===== src/rtl/rs_multi_cdb.sv =====
// Reservation station for ALU-class instructions: holds dispatched ops until both
// operands arrive (via dispatch bypass or N_CDB-wide wakeup), then issues one per cycle.
module rs_multi_cdb #(
  parameter int unsigned DEPTH  = 8,
  parameter int unsigned DATA_W = 32,
  parameter int unsigned ROB_W  = 4,
  parameter int unsigned OP_W   = 6,
  parameter int unsigned TP_W   = 3,
  parameter int unsigned N_CDB  = 2
) (
  input  logic                    clk,
  input  logic                    rst,
  input  logic                    flush,
  input  logic                    disp_valid,
  output logic                    disp_ready,
  input  logic [OP_W-1:0]         disp_op,
  input  logic [TP_W-1:0]         disp_tp,
  input  logic                    disp_qj_wait,
  input  logic [ROB_W-1:0]        disp_qj,
  input  logic [DATA_W-1:0]       disp_vj,
  input  logic                    disp_qk_wait,
  input  logic [ROB_W-1:0]        disp_qk,
  input  logic [DATA_W-1:0]       disp_vk,
  input  logic [DATA_W-1:0]       disp_imm,
  input  logic [ROB_W-1:0]        disp_dest,
  output logic                    iss_valid,
  input  logic                    iss_ready,
  output logic [OP_W-1:0]         iss_op,
  output logic [TP_W-1:0]         iss_tp,
  output logic [DATA_W-1:0]       iss_lhs,
  output logic [DATA_W-1:0]       iss_rhs,
  output logic [DATA_W-1:0]       iss_imm,
  output logic [ROB_W-1:0]        iss_dest,
  input  logic [N_CDB-1:0]        cdb_valid,
  input  logic [N_CDB*ROB_W-1:0]  cdb_tag,
  input  logic [N_CDB*DATA_W-1:0] cdb_data,
  output logic [$clog2(DEPTH):0]  count
);

  localparam int unsigned IDX_W = $clog2(DEPTH);
  localparam int unsigned CNT_W = IDX_W + 1;

  typedef struct packed {
    logic [OP_W-1:0]   op;
    logic [TP_W-1:0]   tp;
    logic [DATA_W-1:0] vj;
    logic [DATA_W-1:0] vk;
    logic [DATA_W-1:0] imm;
    logic [ROB_W-1:0]  dest;
    logic              qj_wait;
    logic [ROB_W-1:0]  qj;
    logic              qk_wait;
    logic [ROB_W-1:0]  qk;
  } entry_t;

  entry_t             ent_q [DEPTH];
  entry_t             ent_d [DEPTH];
  logic [DEPTH-1:0]   vld_q, vld_d;
  logic [CNT_W-1:0]   count_q, count_d;
  logic               hold_vld_q, hold_vld_d;
  logic [IDX_W-1:0]   hold_idx_q, hold_idx_d;

  logic [DEPTH-1:0]   rdy;
  logic [IDX_W-1:0]   low_idx, free_idx, sel_idx;
  logic               disp_fire, iss_fire;

  // Returns {hit, data}; scanning high-to-low lets the lowest matching channel win.
  function automatic logic [DATA_W:0] cdb_lookup(
    input logic [ROB_W-1:0]        tag,
    input logic [N_CDB-1:0]        vld,
    input logic [N_CDB*ROB_W-1:0]  tags,
    input logic [N_CDB*DATA_W-1:0] data
  );
    logic [DATA_W:0] r;
    r = '0;
    for (int c = int'(N_CDB) - 1; c >= 0; c--) begin
      if (vld[c] && (tags[c*ROB_W +: ROB_W] == tag)) r = {1'b1, data[c*DATA_W +: DATA_W]};
    end
    return r;
  endfunction

  // Ready vector, lowest ready / lowest free index, and the held-or-lowest selection.
  always_comb begin
    rdy      = '0;
    low_idx  = '0;
    free_idx = '0;
    for (int i = int'(DEPTH) - 1; i >= 0; i--) begin
      rdy[i] = vld_q[i] && !ent_q[i].qj_wait && !ent_q[i].qk_wait;
      if (rdy[i])    low_idx  = IDX_W'(i);
      if (!vld_q[i]) free_idx = IDX_W'(i);
    end
    sel_idx = hold_vld_q ? hold_idx_q : low_idx;
  end

  assign disp_ready = (count_q != CNT_W'(DEPTH));
  assign iss_valid  = (|rdy) && !flush;
  assign disp_fire  = disp_valid && disp_ready && !flush;
  assign iss_fire   = iss_valid && iss_ready;

  assign iss_op   = iss_valid ? ent_q[sel_idx].op   : '0;
  assign iss_tp   = iss_valid ? ent_q[sel_idx].tp   : '0;
  assign iss_lhs  = iss_valid ? ent_q[sel_idx].vj   : '0;
  assign iss_rhs  = iss_valid ? ent_q[sel_idx].vk   : '0;
  assign iss_imm  = iss_valid ? ent_q[sel_idx].imm  : '0;
  assign iss_dest = iss_valid ? ent_q[sel_idx].dest : '0;
  assign count    = count_q;

  // Next state: wakeup, issue free, dispatch write with bypass, flush clear.
  always_comb begin
    logic [DATA_W:0] lk;
    entry_t          ne;
    ent_d      = ent_q;
    vld_d      = vld_q;
    hold_vld_d = hold_vld_q;
    hold_idx_d = hold_idx_q;
    count_d    = count_q + CNT_W'(disp_fire) - CNT_W'(iss_fire);
    lk         = '0;
    ne         = '0;

    for (int i = 0; i < int'(DEPTH); i++) begin
      if (ent_q[i].qj_wait) begin
        lk = cdb_lookup(ent_q[i].qj, cdb_valid, cdb_tag, cdb_data);
        if (lk[DATA_W]) begin
          ent_d[i].vj      = lk[DATA_W-1:0];
          ent_d[i].qj_wait = 1'b0;
        end
      end
      if (ent_q[i].qk_wait) begin
        lk = cdb_lookup(ent_q[i].qk, cdb_valid, cdb_tag, cdb_data);
        if (lk[DATA_W]) begin
          ent_d[i].vk      = lk[DATA_W-1:0];
          ent_d[i].qk_wait = 1'b0;
        end
      end
    end

    if (iss_fire) vld_d[sel_idx] = 1'b0;

    if (disp_fire) begin
      ne.op      = disp_op;
      ne.tp      = disp_tp;
      ne.imm     = disp_imm;
      ne.dest    = disp_dest;
      ne.qj      = disp_qj;
      ne.qk      = disp_qk;
      ne.vj      = disp_vj;
      ne.qj_wait = disp_qj_wait;
      ne.vk      = disp_vk;
      ne.qk_wait = disp_qk_wait;
      if (disp_qj_wait) begin
        lk = cdb_lookup(disp_qj, cdb_valid, cdb_tag, cdb_data);
        if (lk[DATA_W]) begin
          ne.vj      = lk[DATA_W-1:0];
          ne.qj_wait = 1'b0;
        end
      end
      if (disp_qk_wait) begin
        lk = cdb_lookup(disp_qk, cdb_valid, cdb_tag, cdb_data);
        if (lk[DATA_W]) begin
          ne.vk      = lk[DATA_W-1:0];
          ne.qk_wait = 1'b0;
        end
      end
      ent_d[free_idx] = ne;
      vld_d[free_idx] = 1'b1;
    end

    // A stalled presentation is pinned so a younger-ready lower index cannot preempt it.
    if (iss_fire) begin
      hold_vld_d = 1'b0;
    end else if (iss_valid) begin
      hold_vld_d = 1'b1;
      hold_idx_d = sel_idx;
    end

    if (flush) begin
      vld_d      = '0;
      count_d    = '0;
      hold_vld_d = 1'b0;
      hold_idx_d = '0;
    end
  end

  always_ff @(posedge clk or negedge rst) begin
    if (!rst) begin
      ent_q      <= '{default: '0};
      vld_q      <= '0;
      count_q    <= '0;
      hold_vld_q <= 1'b0;
      hold_idx_q <= '0;
    end else begin
      ent_q      <= ent_d;
      vld_q      <= vld_d;
      count_q    <= count_d;
      hold_vld_q <= hold_vld_d;
      hold_idx_q <= hold_idx_d;
    end
  end

endmodule


===== config.mk =====
export PLATFORM = ihp-sg13g2
export DESIGN_NAME = rs_multi_cdb
export DESIGN_NICKNAME = d
export VERILOG_FILES = /design/src/rtl/rs_multi_cdb.sv
export SDC_FILE = /design/constraint.sdc
export NUM_CORES = 2
export LEC_CHECK = 0
export BUFFER_PORTS_ARGS = -buffer_cell sg13g2_buf_2
export CAP_MARGIN = 20
export CORE_MARGIN = 35
export CORE_UTILIZATION = 30
export CTS_CLUSTER_DIAMETER = 30
export DETAILED_ROUTE_END_ITERATION = 8
export MAX_ROUTING_LAYER = Metal4
export SLEW_MARGIN = 40
export SYNTH_ARGS = -nofsm -noshare
export SYNTH_HDL_FRONTEND = slang
export SYNTH_SLANG_ARGS = --single-unit

===== constraint.sdc =====
create_clock -name clk -period 4.8 [get_ports clk]
set_input_delay 0.48 -clock clk [delete_from_list [all_inputs] [get_ports clk]]
set_output_delay 0.48 -clock clk [all_outputs]
set_load 0.01 [all_outputs]

=== Yosys cells after proc, flatten, opt, wreduce, memory -nomap -nowiden ===
Index checks and enable logic that the tools add are counted.
Widths: inputs -> output; s select.

* Register bits: 968
* Bits of input ports: 198
* Word-level logic and storage cells: 392

* Add/subtract/negate cells: 2
* Order comparisons: 7
* Equality and inequality tests: 38
* Multiplexer cells: 176
* Bitwise operators: 5
* Reduce and logical (&&, ||, !) cells: 80

{| class="wikitable"
|+ Operators by type and width
! kind !! count
|-
| $mux 33 || 56
|-
| $mux 32 || 41
|-
| $bwmux 952 || 1
|-
| $mux 943 || 1
|-
| $bmux 119 s3 || 1
|-
| $demux 119 s3 || 1
|-
| $mux 119 || 3
|-
| $eq 4x4->1 || 36
|-
| $mux 3 || 21
|-
| $logic_and 1x1->1 || 59
|-
| $mux 1 || 43
|-
| $mux 8 || 3
|-
| $logic_not 1->1 || 17
|-
| $and 8x8->8 || 1
|-
| $ge 4x4->1 const B || 2
|-
| $lt 3x4->1 const B || 2
|-
| $mux 4 || 2
|-
| $not 3->4 || 2
|-
| $not 8->8 || 1
|-
| $or 8x8->8 || 1
|-
| $reduce_or 8->1 || 1
|-
| $demux 1 s3 || 2
|-
| $ge 3x1->1 const B || 2
|-
| $mux 6 || 1
|-
| other kinds (8) || 8
|}

=== Depth between registers and ports, before layout ===
* Depth after elaboration: 22
* Gate-level depth with buffers: 15
* Depth with buffers taken out: 8

=== Worst setup path before layout ===
No wires, ideal clock.

* Kind: reg-to-output
* Start point: register vld_q[2]
* End point: output port iss_imm[10]
* Data arrival time: 1.473 ns
* Data required time: 4.320 ns
* Slack: 2.847 ns
* Cell stages (with the launch flop): 16
* Buffers on the path: 7
* Path through: dfrbpq_1 buf_8 nor2b_2 a22oi_1 buf_4 and4_1 buf_8 or2_1 buf_8 inv_2 and4_1 buf_4 buf_16 buf_4 o21ai_1 nand4_1

{| class="wikitable"
|+ RTL lines
! item !! RTL line !! text
|-
| from (decl) || 58 || <nowiki>logic [DEPTH-1:0] vld_q, vld_d;</nowiki>
|-
| from (signal assigned) || 193 || <nowiki>vld_q <= vld_d;</nowiki>
|-
| $logic_and 1x1->1 (2 in a row) || 88 || <nowiki>rdy[i] = vld_q[i] && !ent_q[i].qj_wait && !ent_q[i].qk_wait;</nowiki>
|-
| $reduce_or 8->1 || 96 || <nowiki>assign iss_valid = (|rdy) && !flush;</nowiki>
|-
| $logic_and 1x1->1 || 96 ||
|-
| via iss_valid || 26 || <nowiki>output logic iss_valid,</nowiki>
|-
| $mux 32 || 104 || <nowiki>assign iss_imm = iss_valid ? ent_q[sel_idx].imm : '0;</nowiki>
|-
| to (decl) || 32 || <nowiki>output logic [DATA_W-1:0] iss_imm,</nowiki>
|}

The timed path passes the listed nets, and every way through them passes these cells. The select of a mux whose other input is x is not followed.

=== Final worst setup path ===
* Start point: register ent_q[366] in the netlist's numbering
* End point: output port iss_rhs[13]

* Longest elaborated chain between the ends: 14

{| class="wikitable"
|+ RTL lines
! item !! RTL line !! text
|-
| from (decl) || 56 || <nowiki>entry_t ent_q [DEPTH];</nowiki>
|-
| from (signal assigned) || 192 || <nowiki>ent_q <= ent_d;</nowiki>
|-
| $logic_not 1->1 (*) || 88 ||
|-
| $logic_and 1x1->1 (*) (2 in a row) || 88 ||
|-
| $mux 3 (5 in a row) || 89 || <nowiki>if (rdy[i]) low_idx = IDX_W'(i);</nowiki>
|-
| $mux 3 || 92 || <nowiki>sel_idx = hold_vld_q ? hold_idx_q : low_idx;</nowiki>
|-
| $not 3->4 (implied by the code) || 103 || <nowiki>assign iss_rhs = iss_valid ? ent_q[sel_idx].vk : '0;</nowiki>
|-
| $bmux 119 s3 || 103 ||
|-
| $mux 119 (2 in a row) || - ||
|-
| $mux 32 (*) || 103 ||
|-
| to (decl) || 31 || <nowiki>output logic [DATA_W-1:0] iss_rhs,</nowiki>
|}

Mark *: on every way between the ends. The rest lies on a longest branch, timed or not. The select of a mux whose other input is x is not followed.

==> results_dict.tcl <==
set metrics [dict create \
    placement_rows 165 \
    synth_nets 8001 \
    synthTopCellsByArea "dfrbpq_1 40%, mux2_1 12%, o21ai_1 8.8%, a21oi_1 6.6%, and3_1 3.6%" \
    vias_per_cell 7.16 \
    fmax_mhz 241 \
    slowest_stage "a221oi_1" \
    fin_nets 8906 \
    cts_resized 0 \
    post-cts-setup-buffer-count 0 \
    ctsRootBufferMaster "buf_16" \
    clkSinkCount 968 \
    num_tap_cells 0 \
    dr.first_iter.drc_count 5397 \
    coreArea_sq_mm 0.393 \
    critical_path.top_delay_family "compound AO/OA/AOI/OAI gates" \
    synth_cells 7803 \
    top_layer "Metal4" \
    synthTopCellsByCount "1159 x o21ai_1, 968 x dfrbpq_1, 864 x a21oi_1" \
    port_buffers 312 \
    synth_warnings 1 \
    place.gp.congestion 0.683 \
    drv_fanout 1 \
    clkSlewWorstSetupHoldPaths_ns 0.02 \
    worst-path-max-fanout 8 \
    dp.final_hpwl_um 285000 \
    yosysTopAreaCell "dfrbpq_1" \
    tritoncts "done" \
    worstMarginPinSlew_ns 1.13 \
    crit_buf_inv 4 \
    fin_crit_ns 4.14 \
    wl_metal3_um 170000 \
    hold_buffers 0 \
    fillers 24512 \
    power.density_mw_per_mm2 232 \
    setup_violations 0 \
    drt-metal2-wl_um 171000 \
    holdWs_ns 0.258 \
    postRouteAntennaNets 0 \
    synth-seq-cells 968 \
    grt_max_degree 17 \
    crit_chain "nor2_2, a22oi_1, nand2b_1, a21o_1, a221oi_1, buf_1, buf_1, buf_1, nand2b_1, nand4_1, buf_2" \
    syn2layout_area_growth_pct 17.4 \
    wl_um 368000 \
    start_util_pct 30.3 \
    dr_wl_metal4_um 26600 \
    clk_latency_ns 0.45 \
    maxCapViolations 0 \
    leakagePower_nw 16900 \
    grt_first_pass_wirelength_um 525000 \
    synthesis.area_sq_mm 0.119 \
    drc 0 \
    hold_viol 0 \
    die_area_sq_mm 0.490 \
    final_layout_size_suffix_gt1_share_pct 10.2 \
    finalClockSkew_ns 0.0257 \
    max_stage_delay_ns 0.90 \
    slew_violations 0 \
    violations "fanout limit" \
    setup.worst_path.start_class "flip-flop" \
    crit_top_cell "buf_1" \
    syn_avg_cell_area_sq_um 15.3 \
    vias 63935 \
    seq_area_frac_synth_pct 39.8 \
    ios 313 \
    synth_ff_type "dfrbpq_1" \
    critPathRequiredTime_ns 4.32 \
    fp.dieH_um 700 \
    crit_arrival_ns 3.66 \
    clockBufferDepth 4 \
    synth.top_cell.area_share_pct 39.8 \
    ir_drop_uv 4000 \
    path_class "flip-flop to output pin" \
    synth_most_common_cell "o21ai_1" \
    drt-pass1-iter-count 5 \
    grt-ovfl-total 0 \
    setup_tns_ns 0 \
    status "complete, but fails checks" \
    cp-end-kind "output pin" \
    cts_htree_levels 6 \
    cts-buffers-inserted 374 \
    antenna_found_initial 13 \
    finalCritPeriodShare_pct 86.3 \
    rsz0062_at_grt "no" \
    drt-wirelength-per-cell_um 41.2 \
    relSlewSlack_pct 54.7 \
    die_w_um 700 \
    hold_class "input pin to flip-flop" \
    ys_types 36 \
    grt_pass1_vias 61927 \
    grt_usage_pct 12.7 \
]
==> worst reg2reg max path: cells and delay by family, from the launching register on <==
kind,cells,stage delay [ns]
and+or+nand+nor,5,1.65
buffers and inverters,3,0.83
DFF,1,0.26
muxes,1,0.20
==> where the power goes <==
group	switching [mW]	internal [mW]	total, mW
clock network	4.40	13.0	17.4
registers	0.374	11.9	12.3
logic	1.54	1.20	2.74
==> through the flow <==
stage          util (%)  setup WS, ns  instance area [sq um]  std cells  total power, mW
2_1_floorplan         -          2.85                 119000       7803             14.1
3_3_place_gp       30.4          1.22                 120000       8332             14.9
4_1_cts            35.6         0.665                 140000       8914             32.3
6_report           35.6         0.659                 140000       8926             32.4
3_5_place_dp       30.4          1.20                 120000       8332             15.0
5_1_grt            35.6         0.387                 140000       8925             33.0
==> area by class of cell <==
type	instances	area, sq um	area share (%)
multi-input combinational	5443	58200	41.6
antenna	12	65.3	0.0467
timing repair buffer	1545	11900	8.53
clock inverter	135	896	0.641
inverter	376	2050	1.47
clock buffer	447	19300	13.8
sequential	968	47400	33.9
==> path summary, 6_finish.rpt <==
check / startpoint / endpoint / slack, ns / cells after the start
min in group asynchronous: rst / ent_q[709]$_DFFE_PN0P_ / 0.51 / 2
worst min-delay path: disp_tp[2] / ent_q[112]$_DFFE_PN0P_ / 0.26 / 3
worst min register to register: ent_q[27]$_DFFE_PN0P_ / ent_q[27]$_DFFE_PN0P_ / 0.30 / 2
max in group asynchronous: rst / ent_q[194]$_DFF_PN0_ / 2.95 / 7
worst max-delay path: ent_q[366]$_DFF_PN0_ / iss_rhs[13] / 0.66 / 11
worst max register to register: count[0]$_DFF_PN0_ / ent_q[181]$_DFF_PN0_ / 1.75 / 9
==> registers in the layout, summed over array words and instances, names as in the netlist <==
name / count
ent_q: 952
vld_q: 8
count: 4
hold_idx_q: 3
hold_vld_q: 1
==> metal layers <==
layer,track usage (%),vias up
Metal5,-,-
Metal4,0.422,0
Metal3,15.4,3723
Metal2,21.6,30715
Metal1,-,29497
==> cells in the final DEF (no fill, tap or decap) <==
master / n
nand3_1: 170
nand3b_1: 6
inv_2: 61
inv_1: 440
buf_8: 46
a221oi_1: 44
nor2b_2: 2
nand2_1: 367
a22oi_1: 138
a21o_1: 4
or3_1: 1
nor3_2: 2
buf_16: 404
nor3_1: 75
dfrbpq_1: 968
or2_1: 450
nor2b_1: 94
buf_1: 1192
buf_2: 345
or4_1: 1
buf_4: 5
xnor2_1: 38
o21ai_1: 1159
nor2_1: 503
and3_2: 19
mux2_1: 813
inv_4: 10
a21oi_1: 864
and3_1: 334
antennanp: 12
nand4_1: 141
nor2_2: 7
nor4_2: 5
and4_1: 3
nand2b_1: 72
nor4_1: 10
and2_1: 14
xor2_1: 107
==> cell families (layout without fill, tap and decap cells) <==
family,Yosys count,after routing,share of synthesized area [%]
xor gates and xnor gates,145,145,1.77
and+or+nand+nor,2276,2276,17.4
other,0,12,0
muxes,813,813,12.4
DFF,968,968,39.8
buffers and inverters,1392,2503,11.4
AOI/OAI and AO/OA,2209,2209,17.2
Power figures use the tool's default switching activity.
